## src/rtl/fetch_queue_if.sv

```systemverilog
// Bundle of the fetch_queue handshake signals: redirect input, instruction memory port, decode port.
// master is the fetch_queue side, slave is the environment (execute, memory, decode).
interface fetch_queue_if #(
  parameter int DEPTH  = 4,
  parameter int ADDR_W = 12,
  parameter int DATA_W = 64
);
  localparam int CNT_W = $clog2(DEPTH) + 1;

  logic              redirect_valid;
  logic [ADDR_W-1:0] redirect_pc;
  logic              mem_req;
  logic [ADDR_W-1:0] mem_addr;
  logic [DATA_W-1:0] mem_rdata;
  logic              out_valid;
  logic [DATA_W-1:0] out_bundle;
  logic [ADDR_W-1:0] out_pc;
  logic              out_ready;
  logic [CNT_W-1:0]  fill_level;

  modport master (
    input  redirect_valid, redirect_pc, mem_rdata, out_ready,
    output mem_req, mem_addr, out_valid, out_bundle, out_pc, fill_level
  );

  modport slave (
    output redirect_valid, redirect_pc, mem_rdata, out_ready,
    input  mem_req, mem_addr, out_valid, out_bundle, out_pc, fill_level
  );
endinterface

```

## src/rtl/fetch_queue.sv

```systemverilog
// Instruction prefetch buffer: sequential fetch into a small {bundle, pc} FIFO,
// credit-based request issue, and flush-and-restart on redirect.
module fetch_queue #(
  parameter int DEPTH  = 4,
  parameter int ADDR_W = 12,
  parameter int DATA_W = 64
) (
  input  logic          clk,
  input  logic          rst_n,
  fetch_queue_if.master bus
);
  localparam int PTR_W = $clog2(DEPTH);
  localparam int CNT_W = PTR_W + 1;

  logic [ADDR_W-1:0] r_fetch_pc;
  logic [ADDR_W-1:0] r_inflight_pc;
  logic              r_inflight;
  logic [PTR_W-1:0]  r_rd_ptr;
  logic [PTR_W-1:0]  r_wr_ptr;
  logic [CNT_W-1:0]  r_count;
  logic [DATA_W-1:0] r_bundle [DEPTH];
  logic [ADDR_W-1:0] r_pc     [DEPTH];

  logic              w_pop;
  logic              w_push;
  logic              w_req;
  logic              w_valid;
  logic [CNT_W:0]    w_credit;

  assign w_valid = (r_count != '0);
  assign w_pop   = w_valid && bus.out_ready;
  assign w_push  = r_inflight && !bus.redirect_valid;

  // Occupancy after this cycle's pop, with the in-flight response already reserved.
  assign w_credit = {1'b0, r_count} - (CNT_W+1)'(w_pop) + (CNT_W+1)'(r_inflight);
  assign w_req    = rst_n && !bus.redirect_valid && (w_credit < (CNT_W+1)'(DEPTH));

  always_ff @(posedge clk or negedge rst_n) begin
    if (!rst_n) begin
      r_fetch_pc    <= '0;
      r_inflight_pc <= '0;
      r_inflight    <= 1'b0;
      r_rd_ptr      <= '0;
      r_wr_ptr      <= '0;
      r_count       <= '0;
    end else begin
      r_inflight    <= w_req;
      r_inflight_pc <= r_fetch_pc;
      if (bus.redirect_valid) begin
        r_fetch_pc <= bus.redirect_pc;
        r_rd_ptr   <= r_wr_ptr;
        r_count    <= '0;
      end else begin
        if (w_req) begin
          r_fetch_pc <= r_fetch_pc + ADDR_W'(2);
        end
        if (w_pop) begin
          r_rd_ptr <= r_rd_ptr + PTR_W'(1);
        end
        if (w_push) begin
          r_wr_ptr <= r_wr_ptr + PTR_W'(1);
        end
        r_count <= r_count + CNT_W'(w_push) - CNT_W'(w_pop);
      end
    end
  end

  // Storage needs no reset: the head is masked by out_valid until written.
  always_ff @(posedge clk) begin
    if (w_push) begin
      r_bundle[r_wr_ptr] <= bus.mem_rdata;
      r_pc[r_wr_ptr]     <= r_inflight_pc;
    end
  end

  assign bus.mem_req    = w_req;
  assign bus.mem_addr   = r_fetch_pc;
  assign bus.out_valid  = w_valid;
  assign bus.out_bundle = w_valid ? r_bundle[r_rd_ptr] : '0;
  assign bus.out_pc     = w_valid ? r_pc[r_rd_ptr] : '0;
  assign bus.fill_level = r_count;
endmodule

```

## src/flat_wrapper.sv

```systemverilog
// flat-port wrapper written by rule: the top's interface ports become plain ports
module fetch_queue_flat 
#(
  parameter int DEPTH  = 4,
  parameter int ADDR_W = 12,
  parameter int DATA_W = 64
)
  (clk, rst_n, bus_redirect_valid, bus_redirect_pc, bus_mem_rdata, bus_out_ready, bus_mem_req, bus_mem_addr, bus_out_valid, bus_out_bundle, bus_out_pc, bus_fill_level);
  fetch_queue_if #(.DEPTH(DEPTH), .ADDR_W(ADDR_W), .DATA_W(DATA_W)) bus_i ();
  input  logic clk;
  input  logic rst_n;
  input wire logic [$bits(bus_i.redirect_valid)-1:0] bus_redirect_valid;
  input wire logic [$bits(bus_i.redirect_pc)-1:0] bus_redirect_pc;
  input wire logic [$bits(bus_i.mem_rdata)-1:0] bus_mem_rdata;
  input wire logic [$bits(bus_i.out_ready)-1:0] bus_out_ready;
  output wire logic [$bits(bus_i.mem_req)-1:0] bus_mem_req;
  output wire logic [$bits(bus_i.mem_addr)-1:0] bus_mem_addr;
  output wire logic [$bits(bus_i.out_valid)-1:0] bus_out_valid;
  output wire logic [$bits(bus_i.out_bundle)-1:0] bus_out_bundle;
  output wire logic [$bits(bus_i.out_pc)-1:0] bus_out_pc;
  output wire logic [$bits(bus_i.fill_level)-1:0] bus_fill_level;
  assign bus_i.redirect_valid = bus_redirect_valid;
  assign bus_i.redirect_pc = bus_redirect_pc;
  assign bus_i.mem_rdata = bus_mem_rdata;
  assign bus_i.out_ready = bus_out_ready;
  assign bus_mem_req = bus_i.mem_req;
  assign bus_mem_addr = bus_i.mem_addr;
  assign bus_out_valid = bus_i.out_valid;
  assign bus_out_bundle = bus_i.out_bundle;
  assign bus_out_pc = bus_i.out_pc;
  assign bus_fill_level = bus_i.fill_level;
  fetch_queue #(.DEPTH(DEPTH), .ADDR_W(ADDR_W), .DATA_W(DATA_W)) u_core (.clk(clk), .rst_n(rst_n), .bus(bus_i));
endmodule
```

## config.mk

```make
export PLATFORM = ihp-sg13g2
export DESIGN_NAME = fetch_queue_flat
export DESIGN_NICKNAME = d
export VERILOG_FILES = /design/src/rtl/fetch_queue_if.sv /design/src/rtl/fetch_queue.sv /design/src/flat_wrapper.sv
export SDC_FILE = /design/constraint.sdc
export NUM_CORES = 1
export LEC_CHECK = 0
export ABC_CLOCK_PERIOD_IN_PS = 1100
export BUFFER_PORTS_ARGS = -buffer_cell sg13g2_buf_2
export CAP_MARGIN = 10
export CORE_ASPECT_RATIO = 0.7
export CORE_MARGIN = 20
export CORE_UTILIZATION = 40
export CTS_CLUSTER_DIAMETER = 50
export DETAILED_ROUTE_END_ITERATION = 12
export PLACE_DENSITY = 0.71
export SETUP_SLACK_MARGIN = 0.15
export SLEW_MARGIN = 10
export SYNTH_ARGS = -nofsm -noshare
export SYNTH_HDL_FRONTEND = slang
export SYNTH_SLANG_ARGS = --single-unit
```

## constraint.sdc

```tcl
create_clock -name clk -period 1.1 [get_ports clk]
set_input_delay 0.055 -clock clk [delete_from_list [all_inputs] [get_ports clk]]
set_output_delay 0.055 -clock clk [all_outputs]
set_load 0.02 [all_outputs]
```

# Word level (Yosys, flattened, before mapping)
# Memories as Yosys holds them, arrays and structs flattened.
# Index checks and enable logic that the tools add are counted.
[word_totals] mem_count=2 register_bits=32 ramBits=304 in_bits=80 out_inout_bits=93 word_cells=35
[mem_list] name="u_core.r_bundle" words=4 width=64 rd=1 rd_ports_with_merged_regs=0 write_ports=1 line="fetch_queue.sv:21" source="logic [DATA_W-1:0] r_bundle [DEPTH];"
[mem_list] name="u_core.r_pc" words=4 width=12 rd=1 rd_ports_with_merged_regs=0 write_ports=1 line="fetch_queue.sv:22" source="logic [ADDR_W-1:0] r_pc [DEPTH];"
[op_classes] add_sub_neg=7 mux=9 bitwise_logic=1 n_lt_le_gt_ge=1 reduce_logical=9
[ops] operator="$mux W64" count=1
[ops] operator="$mux W12" count=3
[ops] operator="$add A12 B2 Y12 const B" count=1
[ops] operator="$add A2 B1 Y2 const B" count=2
[ops] operator="$add A4 B1 Y4" count=1
[ops] operator="$logic_and A1 B1 Y1" count=4
[ops] operator="$lt A4 B3 Y1 const B" count=1
[ops] operator="$mux W2" count=2
[ops] operator="$reduce_bool A2 Y1" count=2
[ops] operator="$sub A3 B1 Y4" count=1
[ops] operator="$add A3 B1 Y3" count=1
[ops] operator="$mux W3" count=1
[ops] operator="$reduce_bool A3 Y1" count=1
[ops] operator="$sub A3 B1 Y3" count=1
[ops] operator="$mux W1" count=2
[ops] operator="$reduce_and A2 Y1" count=1
[ops] operator="$logic_not A1 Y1" count=1
[ops] operator="$not A1 Y1" count=1

# Depth between registers and ports, before layout
# Gate-level depths: netlist of run 1.
[logic_depth] ltp_word=8 mapped_depth=8 depth_no_buf=5

# Worst setup path after synthesis of run 1
# OpenSTA, ideal clock, no wires.
[synth_path] path_kind="register to register" start="register u_core.r_count[1] (netlist: u_core.bus.fill_level[1])" end="register u_core.r_fetch_pc[9] (netlist: u_core.bus.mem_addr[9])" required_ps=978 n_path_buf=2 arrival_ps=1034 stages_incl_launch_ff=8 slack_ps=-56 period_less_slack_ps=1156 setup_ps=122 path_cell_list="dfrbpq_1 -> buf_16 -> and2_2 -> a221oi_1 -> buf_4 -> nand4_1 -> xnor2_1 -> mux2_1"
[synth_via] elab_chain_cells=7
[synth_lines] item="start, declared" line="fetch_queue.sv:20" source="logic [CNT_W-1:0] r_count;"
[synth_lines] item="start signal, assigned" line="fetch_queue.sv:63" source="r_count <= r_count + CNT_W'(w_push) - CNT_W'(w_pop);"
[synth_lines] item="$reduce_bool A3 Y1" line="fetch_queue.sv:30" source="assign w_valid = (r_count != '0);"
[synth_lines] item="$logic_and A1 B1 Y1" line="fetch_queue.sv:31" source="assign w_pop = w_valid && bus.out_ready;"
[synth_lines] item="$sub A3 B1 Y4 *" line="fetch_queue.sv:35" source="assign w_credit = {1'b0, r_count} - (CNT_W+1)'(w_pop) + (CNT_W+1)'(r_inflight);"
[synth_lines] item="$add A4 B1 Y4 *" line="fetch_queue.sv:35"
[synth_lines] item="$lt A4 B3 Y1 *" line="fetch_queue.sv:36" source="assign w_req = rst_n && !bus.redirect_valid && (w_credit < (CNT_W+1)'(DEPTH));"
[synth_lines] item="$logic_and A1 B1 Y1 *" line="fetch_queue.sv:36"
[synth_lines] item="$reduce_bool A2 Y1 (no line) *"
[synth_lines] item="end signal, assigned" line="fetch_queue.sv:50" source="r_fetch_pc <= bus.redirect_pc;"
[synth_lines] item="end signal, assigned" line="fetch_queue.sv:55" source="r_fetch_pc <= r_fetch_pc + ADDR_W'(2);"
[synth_lines] item="end, declared" line="fetch_queue.sv:15" source="logic [ADDR_W-1:0] r_fetch_pc;"
# Mark *: on every way between the ends. The rest lies on a longest branch, timed or not.
# A chain may end at the register's enable or synchronous reset.

# Final worst setup path of run 1
[layout_path] start="register u_core.r_rd_ptr[0]" end="output bus_out_pc[0]"
[layout_via] elab_chain_cells=2
[layout_lines] item="start, declared" line="fetch_queue.sv:18" source="logic [PTR_W-1:0] r_rd_ptr;"
[layout_lines] item="start signal, assigned" line="fetch_queue.sv:51" source="r_rd_ptr <= r_wr_ptr;"
[layout_lines] item="start signal, assigned" line="fetch_queue.sv:58" source="r_rd_ptr <= r_rd_ptr + PTR_W'(1);"
[layout_lines] item="$mem_v2 Z4 W12"
[layout_lines] item="$mux W12" line="fetch_queue.sv:80" source="assign bus.out_pc = w_valid ? r_pc[r_rd_ptr] : '0;"
[layout_lines] item="end, declared" line="flat_wrapper.sv:20" source="output wire logic [$bits(bus_i.out_pc)-1:0] bus_out_pc;"
# Every way passes these cells.

==> flow_metrics.env, run 1 <==
export IMPL_route_vias_total=9402
export IMPL_peakVddDrop_v=0.0218
export IMPL_postLayoutCellArea_mm2=0.0405
export IMPL_dominantRegCellSynth="sg13g2_dfrbpq_1"
export IMPL_finalCritPeriodShare=1.13
export IMPL_arrival_ps=1190
export IMPL_cts_max_path_buffers=3
export IMPL_design_core_area_mm2=0.0677
export IMPL_start_of_the_worst_register_to_register_path="u_core.bus.fill_level[1]"
export IMPL_routed_via_density=5.47
export IMPL_remaining_drc_errors=0
export IMPL_worst_setup_path_type="reg2out"
export IMPL_clk_insertion_delay_late_ps=270
export IMPL_hold_viol_final=0
export IMPL_violations_in_the_final_reports="setup timing"
export IMPL_worst_setup_path_start_kind="flip-flop"
export IMPL_clock_root_buffer="sg13g2_buf_16"
export IMPL_final_nets=1787
export IMPL_fin_cells=1719
export IMPL_regToRegEndpoint="u_core.bus.mem_addr[8]"
export IMPL_io_pin_count=173
export IMPL_critical_path_endpoint_type="output pin"
export IMPL_dp_hpwl_mm=37.6
export IMPL_post_synth_inst_count=963
export IMPL_cts_tree="done"
export IMPL_post_synth_main_area_contributors="sg13g2_dfrbpq_1 (59%), sg13g2_mux2_1 (20%), sg13g2_mux4_1 (10%), sg13g2_and2_1 (2.6%), sg13g2_buf_8 (1.9%)"
export IMPL_final_critical_path_setup_slack_ps=-144
export IMPL_worst_slew_pin_transition_ps=246
export IMPL_drtPass1Iterations=6
export IMPL_place_port_buffers=172
export IMPL_fin_crit_ps=1240
export IMPL_timing_reg2reg_setup_slack_ps=-100
export IMPL_drive_gt1_frac=0.251
export IMPL_report_final_slew_viol_count=0
export IMPL_nFillCells=3059
export IMPL_critical_path_required_ps=1040
export IMPL_synth_warnings=1
export IMPL_rsz_0062_raised_after_global_routing="true"
export IMPL_critical_path_max_stage_delay_ps=280
export IMPL_numCtsBuffers=56
export IMPL_reg2regPathDepth=7
export IMPL_crit_fanout=8
export IMPL_power_leakage_nw=2170
export IMPL_h_tree_depth=3
export IMPL_mapped_avg_cell_area_um2=28.8
export IMPL_cts_sink_count=336
export IMPL_placement_rows=57
export IMPL_critical_path_cell_chain="buf_16 -> buf_8 -> mux4_1 -> and2_1 -> buf_8"
export IMPL_register_area_mm2=0.0165
export IMPL_worst_path_most_repeated_cell="sg13g2_buf_8"
export IMPL_power_per_cell_area_mw_per_mm2=1230
export IMPL_grt_pass1_wl_mm=78.7
export IMPL_grt_antenna_before_repair=0
export IMPL_placedCellCount=1503
export IMPL_most_frequent_cell_after_synthesis="sg13g2_dfrbpq_1"
export IMPL_synth_cell_area_mm2=0.0278
export IMPL_hold_path_class="in2reg"
export IMPL_yosys_register_bits=336
export IMPL_final_setup_viol_count=141
export IMPL_hold_path_startpoint="bus_redirect_valid"
export IMPL_place_gp_congestion=0.511
export IMPL_clock_skew_ps=4.36
export IMPL_maximum_number_of_pins_on_one_net_before_global_route_repair=9
export IMPL_design_power_total_mw=50.0
export IMPL_drt_initial_drc_count=340
export IMPL_run_status="finished, violations left"
export IMPL_tap_cell_count=0
export IMPL_slowest_library_cell_on_the_worst_path="sg13g2_mux4_1"
export IMPL_yosysTopAreaCell="sg13g2_dfrbpq_1"
export IMPL_floorplan_die_width_um=355
export IMPL_drv_max_cap_violation_count=0
export IMPL_antennaDiodeCount=0
export IMPL_area_growth_syn_to_layout_pct=45.9
export IMPL_total_area_of_multi_input_combinational_cells_mm2=0.0102
export IMPL_timing_slew_headroom=0.902
export IMPL_clock_pin_slew_on_the_worst_setup_and_hold_paths_ps=20
export IMPL_wl_per_cell_um=30.3
export IMPL_min_delay_worst_endpoint="u_core.r_wr_ptr[0]"
export IMPL_worst_hold_path_depth=4
export IMPL_highest_attainable_clock_frequency_ghz=0.804
export IMPL_floorplan_initialDensity=0.410
export IMPL_drv_fanout=0
export IMPL_ys_top_cells_by_count="sg13g2_dfrbpq_1 (336), sg13g2_mux2_1 (307), sg13g2_and2_1 (81)"
export IMPL_global_route_usage_total=0.0716
export IMPL_overflow=0
export IMPL_layout_core_utilization=0.598
export IMPL_finalSetupTns_ps=-8880
export IMPL_dieArea_mm2=0.0924
export IMPL_yosysSeqAreaShare=0.593
export IMPL_die_height_um=260
export IMPL_netlist_area_leader_share=0.593
export IMPL_dpl_cell_area_mm2=0.0324
export IMPL_yosys_cell_types_count=30
export IMPL_grt_pass1_vias=10674
export IMPL_detail_route_wirelength_mm=52.1
export IMPL_ant_nets=0
## cells in the final DEF, fill, tap and decap left out, drive strengths merged
cell,Yosys,final
xnor2,7,7
nor2b,2,2
tiehi,1,304
buf,74,444
and4,1,1
a221oi,1,1
nand4,6,6
dlygate4sd3,0,77
xor2,9,9
dfrbpq,336,336
and3,2,2
or3,1,1
a21oi,4,4
nand2,18,18
nor4,4,4
mux2,307,307
a21o,2,2
nor2,6,6
and2,82,82
mux4,76,76
inv,4,10
o21ai,13,13
nor3,1,1
nand3,6,6
## how the worst max path moves through the flow
stage / end / depth (start not counted) / slack, ps / startpoint
6_report: bus_out_pc[0] / 5 / -140 / u_core.r_rd_ptr[0]
4_1_cts: bus_out_bundle[61] / 5 / -190 / u_core.r_rd_ptr[0]
3_3_place_gp: u_core.r_bundle[3][24] / 6 / -50 / u_core.r_inflight
5_1_grt: bus_out_pc[0] / 5 / -240 / u_core.r_rd_ptr[0]
2_1_floorplan: u_core.bus.mem_addr[9] / 7 / 20 / u_core.bus.fill_level[1]
3_5_place_dp: u_core.r_bundle[3][27] / 6 / -60 / u_core.r_inflight
## critical path, delay by kind of cell (launching register included)
| kind | cells | cell delay [ps] |
|---|---|---|
| muxes | 1 | 280 |
| DFF | 1 | 230 |
| and+or+nand+nor | 1 | 110 |
| buffers and inverters | 3 | 290 |
## metal layers
metal	vias up	share of wire	GRT usage	routed length, um
Metal1	5074	-	-	-
Metal2	4256	0.54	0.167	28200
Metal3	70	0.45	0.123	23500
Metal4	2	0.0069	0.000318	361
Metal5	-	0.000019	0	1
## report_power, final
group          switching (mW)  internal [mW]
Sequential               1.96           24.0
Combinational            3.78           8.29
Clock                    3.82           8.15
Total                    9.56           40.4
## registers in the layout, summed over array words and instances, names as in the netlist
signal,flops
u_core.r_pc,48
u_core.r_inflight_pc,12
u_core.bus.fill_level,3
u_core.bus.mem_addr,12
u_core.r_bundle,256
u_core.r_wr_ptr,2
u_core.r_rd_ptr,2
u_core.r_inflight,1
## per-stage QoR
| step | hold slack [ps] | setup slack (ps) |
|---|---|---|
| global placement | 227 | -51.9 |
| CTS | 46.1 | -189 |
| detailed placement | 228 | -60.4 |
| finish | 106 | -144 |
| global route | 76.9 | -236 |
| floorplan | 151 | 15.4 |
## layout make-up
class                           count  share of cell area
Clock buffer                       64              0.0690
Clock inverter                      6             0.00116
Inverter                            4            0.000672
Multi-Input combinational cell    548               0.251
Sequential cell                   336               0.407
Tie cell                          304              0.0545
Timing Repair Buffer              457               0.217
## timing repair
item                                    CTS  global route
hold buffers                             77             0
resized for setup                       173           106
setup buffers                            52            17
pin swaps                                21            39
endpoints found under the hold margin   270             0
endpoints found under the setup margin  393           399
## cell families (layout without fill, tap and decap cells)
kind of cell,Yosys count,count (layout),synth area share
mux,383,383,0.305
flops,336,336,0.593
simple gates,129,129,0.0425
buf+inv,78,531,0.0439
compound gates,20,20,0.00699
xor+xnor,16,16,0.00837
other cells,1,304,0.000261
(Power assumes the default switching activity.)
==> run 2: changes to the inputs <==
--- a/config.mk
+++ b/config.mk
@@ -5,6 +5,7 @@
 export SDC_FILE = /design/constraint.sdc
 export NUM_CORES = 1
 export LEC_CHECK = 0
+export ABC_AREA = 1
 export ABC_CLOCK_PERIOD_IN_PS = 1100
 export BUFFER_PORTS_ARGS = -buffer_cell sg13g2_buf_2
 export CAP_MARGIN = 10
==> flow_metrics.env, run 2 <==
export IMPL_run_status="finished, violations left"
export IMPL_violations_in_the_final_reports="setup timing"
export IMPL_routed_via_density=5.48
export IMPL_clock_root_buffer="sg13g2_buf_16"
export IMPL_synth_warnings=1
export IMPL_power_switching_share=0.272
export IMPL_area_growth_syn_to_layout_pct=62.9
export IMPL_ys_top_cells_by_count="sg13g2_o21ai_1 (390), sg13g2_dfrbpq_1 (336), sg13g2_nand2_1 (324)"
export IMPL_critical_path_required_ps=1040
export IMPL_cts_max_path_buffers=3
export IMPL_crit_fanout=8
export IMPL_largest_registers="u_core.r_bundle x256, u_core.r_pc x48"
export IMPL_floorplan_initialDensity=0.408
export IMPL_p_int_mw=43.6
export IMPL_overflow=0
export IMPL_worst_setup_path_start_kind="flip-flop"
export IMPL_clock_skew_ps=8.93
export IMPL_finalCritPeriodShare=1.16
export IMPL_dpl_cell_area_mm2=0.0349
export IMPL_mapped_avg_cell_area_um2=15.8
export IMPL_share_of_power_burned_in_combinational_logic=0.375
export IMPL_report_final_slew_viol_count=0
export IMPL_antennaDiodeCount=0
export IMPL_cts_sink_count=336
export IMPL_clock_pin_slew_on_the_worst_setup_and_hold_paths_ps=20
export IMPL_drv_max_cap_violation_count=0
export IMPL_hold_path_class="in2reg"
export IMPL_yosysTopAreaCell="sg13g2_dfrbpq_1"
export IMPL_design_core_area_mm2=0.0698
export IMPL_layout_cells_most_common="sg13g2_o21ai_1"
export IMPL_layout_core_utilization=0.664
export IMPL_timing_slew_headroom=0.909
export IMPL_grt_pass1_wl_mm=101
export IMPL_place_gp_congestion=0.512
export IMPL_power_share_clock=0.201
export IMPL_share_seq_of_total_power=0.424
export IMPL_critical_path_cell_chain="inv_4 -> buf_8 -> buf_16 -> buf_16 -> buf_16 -> a21oi_2 -> o21ai_1 -> a21oi_2 -> buf_8"
export IMPL_critical_path_max_stage_delay_ps=200
export IMPL_grt_antenna_before_repair=0
export IMPL_layout_cells_most_common_list="sg13g2_o21ai_1 (390), sg13g2_dfrbpq_1 (327), sg13g2_tiehi (304), sg13g2_nand2_1 (225), sg13g2_buf_16 (203)"
export IMPL_rsz_0062_raised_after_global_routing="true"
export IMPL_route_vias_total=14302
export IMPL_power_leakage_nw=2000
export IMPL_netlist_area_leader_share=0.578
export IMPL_postLayoutCellArea_mm2=0.0464
export IMPL_peakVddDrop_v=0.0298
export IMPL_yosys_register_bits=336
export IMPL_detail_route_wirelength_mm=69.1
export IMPL_dieArea_mm2=0.0944
export IMPL_netsw_mw=16.3
export IMPL_final_nets=2675
export IMPL_clk_insertion_delay_late_ps=280
export IMPL_remaining_drc_errors=0
export IMPL_place_port_buffers=172
export IMPL_ant_nets=0
export IMPL_yosysSeqAreaShare=0.578
export IMPL_io_pin_count=173
export IMPL_grt_pass1_vias=14626
export IMPL_dominantRegCellSynth="sg13g2_dfrbpq_1"
export IMPL_cts_tree="done"
export IMPL_drv_fanout=0
export IMPL_die_height_um=263
export IMPL_synth_cell_area_mm2=0.0285
export IMPL_hold_viol_final=0
export IMPL_worst_path_most_repeated_cell="sg13g2_buf_16"
export IMPL_h_tree_depth=3
export IMPL_maximum_number_of_pins_on_one_net_before_global_route_repair=9
export IMPL_tap_cell_count=0
export IMPL_most_frequent_cell_after_synthesis="sg13g2_o21ai_1"
export IMPL_numCtsBuffers=56
export IMPL_placement_rows=58
export IMPL_post_synth_inst_count=1804
export IMPL_drive_gt1_frac=0.287
export IMPL_worst_slew_pin_transition_ps=229
export IMPL_post_synth_main_area_contributors="sg13g2_dfrbpq_1 (58%), sg13g2_o21ai_1 (12%), sg13g2_nand2_1 (8.3%), sg13g2_a21oi_1 (5.2%), sg13g2_nand2b_1 (4.9%)"
export IMPL_flip_flop_count_of_the_largest_register_after_layout=256
export IMPL_power_per_cell_area_mw_per_mm2=1290
export IMPL_arrival_ps=1220
export IMPL_yosys_cell_types_count=25
export IMPL_dp_hpwl_mm=46.3
export IMPL_final_setup_viol_count=89
export IMPL_drtPass1Iterations=5
export IMPL_drt_initial_drc_count=696
export IMPL_final_critical_path_setup_slack_ps=-171
export IMPL_highest_attainable_clock_frequency_ghz=0.787
export IMPL_worst_hold_path_depth=3
export IMPL_global_route_usage_total=0.0891
export IMPL_reg2regPathDepth=9
export IMPL_worst_setup_path_type="reg2out"
export IMPL_slowest_library_cell_on_the_worst_path="sg13g2_dfrbpq_2"
export IMPL_wl_per_cell_um=26.5
export IMPL_top_register="u_core.r_bundle"
export IMPL_floorplan_die_width_um=359
export IMPL_fin_crit_ps=1270
export IMPL_critical_path_endpoint_type="output pin"
-- run 2: cell count changes in the layout (fill, tap and decap cells not counted), moves of 69 or more --
| cell | delta |
|---|---|
| sg13g2_nand2b_1 | +155 |
| sg13g2_mux2_1 | -306 |
| sg13g2_buf_16 | +69 |
| sg13g2_mux4_1 | -76 |
| sg13g2_nand2_2 | +100 |
| sg13g2_o21ai_1 | +377 |
| sg13g2_nand2_1 | +212 |
| sg13g2_a21oi_2 | +112 |
| sg13g2_inv_1 | +170 |
| sg13g2_nand3_1 | +79 |
-- run 2: cell type report --
type / count / area, um^2
clock inverters: 9 / 63.5
clock buffers: 63 / 2770
repair buffers: 560 / 12800
flip-flops and latches: 336 / 16500
inverters: 178 / 1000
multi-input cells: 1159 / 11000
fillers: 3004 / 23400
tie cells: 304 / 2210
-- run 2: routing by layer --
| metal | up-vias | track usage | wire length, um |
|---|---|---|---|
| Metal5 | - | 0 | 0 |
| Metal4 | 0 | 0.000270 | 1570 |
| Metal3 | 290 | 0.148 | 29500 |
| Metal2 | 6520 | 0.214 | 38000 |
| Metal1 | 7492 | - | - |
-- run 2: timing repair --
| action | 4_1_cts | 5_1_grt |
|---|---|---|
| hold buffers | 50 | 0 |
| hold endpoints to repair | 116 | 0 |
| resized for setup | 394 | 291 |
| setup buffers | 33 | 40 |
| pin swaps | 96 | 84 |
| setup endpoints to repair | 385 | 395 |
-- run 2: kinds of logic (layout without fill, tap and decap cells) --
logic type                count (synthesis)  after routing  synth area share
muxes                                     1              1          0.000638
xor gates and xnor gates                  8              8           0.00408
other                                     1            304          0.000255
DFF                                     336            336             0.578
AOI/OAI and AO/OA                       556            556             0.178
and+or+nand+nor                         594            594             0.169
buffers and inverters                   308            810            0.0697
-- run 2: metrics by stage --
step                      setup WS (ps)  setup TNS, ps  power, mW  cells  hold slack, ps
final                              -171         -10790       60.0   2609            34.9
after global routing               -288         -23330       62.5   2609           -5.16
after CTS                          -201         -12930       57.6   2569           0.234
after detailed placement          -88.7          -2920       40.4   2414             221
after global placement            -65.4          -1400       39.7   2411             222
after floorplan                   -29.1          -56.8       33.9   2107             152
-- run 2: final timing paths --
| kind | endpoint | from | slack [ps] |
|---|---|---|---|
| worst max-delay path | bus_out_bundle[51] | u_core.r_rd_ptr[0] | -170 |
| max in group asynchronous | u_core.r_rd_ptr[1] | rst_n | 550 |
| worst min-delay path | u_core.r_bundle[1][63] | bus_mem_rdata[63] | 30 |
| worst max register to register | u_core.bus.mem_addr[5] | u_core.bus.fill_level[2] | -130 |
| worst min register to register | u_core.r_inflight_pc[4] | u_core.bus.mem_addr[4] | 220 |
| min in group asynchronous | u_core.r_inflight | rst_n | 210 |
-- run 2: power by group through the flow --
| stage | Combinational [mW] | Sequential, mW | Clock, mW |
|---|---|---|---|
| final | 22.5 | 25.4 | 12.1 |
| after global routing | 24.1 | 25.8 | 12.6 |
| after CTS | 20.2 | 25.2 | 12.1 |
| after detailed placement | 15.1 | 25.3 | 0 |
| after global placement | 14.6 | 25.1 | 0 |
| after floorplan | 9.20 | 24.7 | 0 |
-- run 2: critical path: cells and delay by family, from the launching register on --
kind	cells	cell delay [ps]
AO/OA/AOI/OAI	3	270
flip-flops	1	200
buffers and inverters	6	470
==> run 3: changes to the inputs <==
--- a/config.mk
+++ b/config.mk
@@ -12,9 +12,9 @@
 export CORE_ASPECT_RATIO = 0.7
 export CORE_MARGIN = 20
 export CORE_UTILIZATION = 40
+export CTS_BUF_LIST = sg13g2_buf_2 sg13g2_buf_4 sg13g2_buf_8
 export CTS_CLUSTER_DIAMETER = 50
 export DETAILED_ROUTE_END_ITERATION = 12
-export PLACE_DENSITY = 0.71
 export SETUP_SLACK_MARGIN = 0.15
 export SLEW_MARGIN = 10
 export SYNTH_ARGS = -nofsm -noshare
==> flow_metrics.env, run 3 (synthesized netlist as in run 2, its figures left out) <==
export IMPL_drtPass1Iterations=5
export IMPL_hold_path_class="in2reg"
export IMPL_peakVddDrop_v=0.0248
export IMPL_routed_via_density=5.38
export IMPL_cts_max_path_buffers=3
export IMPL_crit_start="u_core.r_rd_ptr[0]"
export IMPL_hold_viol_final=0
export IMPL_layout_core_utilization=0.664
export IMPL_top_register="u_core.r_bundle"
export IMPL_flip_flop_count_of_the_largest_register_after_layout=256
export IMPL_maximum_number_of_pins_on_one_net_before_global_route_repair=9
export IMPL_critical_path_required_ps=1040
export IMPL_tap_cell_count=0
export IMPL_worst_slew_pin_transition_ps=266
export IMPL_start_of_the_worst_register_to_register_path="u_core.bus.fill_level[2]"
export IMPL_cts_tree="done"
export IMPL_floorplan_initialDensity=0.408
export IMPL_detail_route_wirelength_mm=65.1
export IMPL_layout_cells_most_common="sg13g2_o21ai_1"
export IMPL_antennaDiodeCount=0
export IMPL_metal4_wirelength_mm=1.20
export IMPL_slowest_library_cell_on_the_worst_path="sg13g2_dfrbpq_2"
export IMPL_placement_rows=58
export IMPL_drv_fanout=0
export IMPL_final_nets=2708
export IMPL_grt_pass1_vias=14875
export IMPL_dieArea_mm2=0.0944
export IMPL_drive_gt1_frac=0.285
export IMPL_hold_path_startpoint="bus_mem_rdata[33]"
export IMPL_final_critical_path_setup_slack_ps=-189
export IMPL_grt_antenna_before_repair=0
export IMPL_layout_cells_most_common_list="sg13g2_o21ai_1 (390), sg13g2_dfrbpq_1 (328), sg13g2_tiehi (304), sg13g2_nand2_1 (245), sg13g2_buf_8 (200)"
export IMPL_power_per_cell_area_mw_per_mm2=1200
export IMPL_remaining_drc_errors=0
export IMPL_wl_per_cell_um=24.6
export IMPL_overflow=0
export IMPL_violations_in_the_final_reports="setup timing"
export IMPL_highest_attainable_clock_frequency_ghz=0.776
export IMPL_die_height_um=263
export IMPL_drt_initial_drc_count=709
export IMPL_fin_crit_ps=1290
export IMPL_wl_metal3_mm=28.6
export IMPL_crit_fanout=7
export IMPL_finalCritPeriodShare=1.17
export IMPL_area_growth_syn_to_layout_pct=62.8
export IMPL_arrival_ps=1230
export IMPL_clk_insertion_delay_late_ps=310
export IMPL_grt_pass1_wl_mm=98.4
export IMPL_placedCellCount=2410
export IMPL_numCtsBuffers=57
export IMPL_timing_critical_path_max_delay_family="buffers and inverters"
export IMPL_h_tree_depth=3
export IMPL_dp_hpwl_mm=44.6
export IMPL_clock_root_buffer="sg13g2_buf_8"
export IMPL_clock_skew_ps=8.58
export IMPL_final_setup_viol_count=155
export IMPL_place_port_buffers=172
export IMPL_largest_registers="u_core.r_bundle x256, u_core.r_pc x48"
export IMPL_floorplan_die_width_um=359
export IMPL_finalSetupTns_ps=-12370
export IMPL_route_vias_total=14238
export IMPL_cp_num_buf_inv=5
export IMPL_io_pin_count=173
export IMPL_worst_setup_path_start_kind="flip-flop"
export IMPL_wl_metal2_mm=35.4
export IMPL_place_gp_congestion=0.498
export IMPL_critical_path_endpoint_type="output pin"
export IMPL_fin_cells=2647
export IMPL_power_leakage_nw=1990
export IMPL_run_status="finished, violations left"
export IMPL_clock_pin_slew_on_the_worst_setup_and_hold_paths_ps=30
export IMPL_global_route_usage_total=0.0859
export IMPL_ant_nets=0
export IMPL_drv_max_cap_violation_count=0
export IMPL_worst_path_most_repeated_cell="sg13g2_buf_16"
export IMPL_critical_path_max_stage_delay_ps=230
export IMPL_cts_sink_count=336
export IMPL_report_final_slew_viol_count=0
export IMPL_rsz_0062_raised_after_global_routing="true"
export IMPL_worst_setup_path_type="reg2out"
export IMPL_timing_slew_headroom=0.894
export IMPL_design_core_area_mm2=0.0698
export IMPL_critical_path_cell_chain="inv_8 -> buf_16 -> buf_16 -> buf_16 -> nand2b_1 -> nand3_1 -> a21oi_2 -> buf_8"
[run 3: cell types whose count changed in the layout (fill, tap and decap cells not counted), sizes merged]
| cell | before | now |
|---|---|---|
| buf | 573 | 580 |
| dlygate4sd3 | 50 | 74 |
| inv | 187 | 194 |
[run 3: final cells by class]
class                   instances  area, um^2
repair buffers                592       14100
tie cells                     304        2210
clock inverters                16         122
flip-flops and latches        336       16500
clock buffers                  62        1460
fillers                      3075       23400
multi-input cells            1159       11000
inverters                     178        1020
[run 3: per-stage QoR]
step	cell area (um^2)	worst slack (ps)	hold slack [ps]	power (mW)
6_report	46300	-189	28.3	55.8
4_1_cts	42800	-204	1.31	52.8
5_1_grt	46300	-295	4.96	58.5
2_1_floorplan	31000	-29.1	152	33.9
3_5_place_dp	34600	-85.8	216	40.2
3_3_place_gp	34600	49.0	215	39.8
[run 3: worst reg2reg max path, stage delays in order, from the launching register on]
cell,delay [ps]
sg13g2_dfrbpq_2,190
sg13g2_nor2_2,50
sg13g2_nor3_2,160
sg13g2_xnor2_1,160
sg13g2_nand2_2,80
sg13g2_nand2_2,60
sg13g2_buf_1,70
sg13g2_buf_2,70
sg13g2_nand2_2,60
sg13g2_buf_8,100
sg13g2_inv_8,30
sg13g2_a21oi_2,40
sg13g2_nand2_1,30
[run 3: metal layers]
metal   global-route usage  share of wire
Metal4           0.0000901          0.018
Metal3               0.144           0.44
Metal5                   0              0
Metal2               0.205           0.54
[run 3: path summary, 6_finish.rpt]
| kind | end | slack [ps] | cells after the start |
|---|---|---|---|
| max in group asynchronous | u_core.r_inflight_pc[11] | 600 | 3 |
| min in group asynchronous | u_core.r_inflight_pc[3] | 150 | 2 |
| max reg2reg | u_core.bus.mem_addr[10] | -130 | 12 |
| min | u_core.r_bundle[2][33] | 30 | 3 |
| max | bus_out_bundle[58] | -190 | 8 |
| min reg2reg | u_core.r_inflight_pc[0] | 220 | 0 |
[run 3: power breakdown]
group / internal [mW] / switching (mW)
combinational: 12.9 / 10.2
sequential: 23.4 / 1.81
clock: 4.23 / 3.30
[run 3: what timing repair did]
action / CTS / global route
setup endpoints to repair: 348 / 399
hold endpoints to repair: 237 / 0
setup buffers: 61 / 24
hold buffers: 74 / 0
pin swaps: 89 / 116
gates resized for setup: 444 / 343
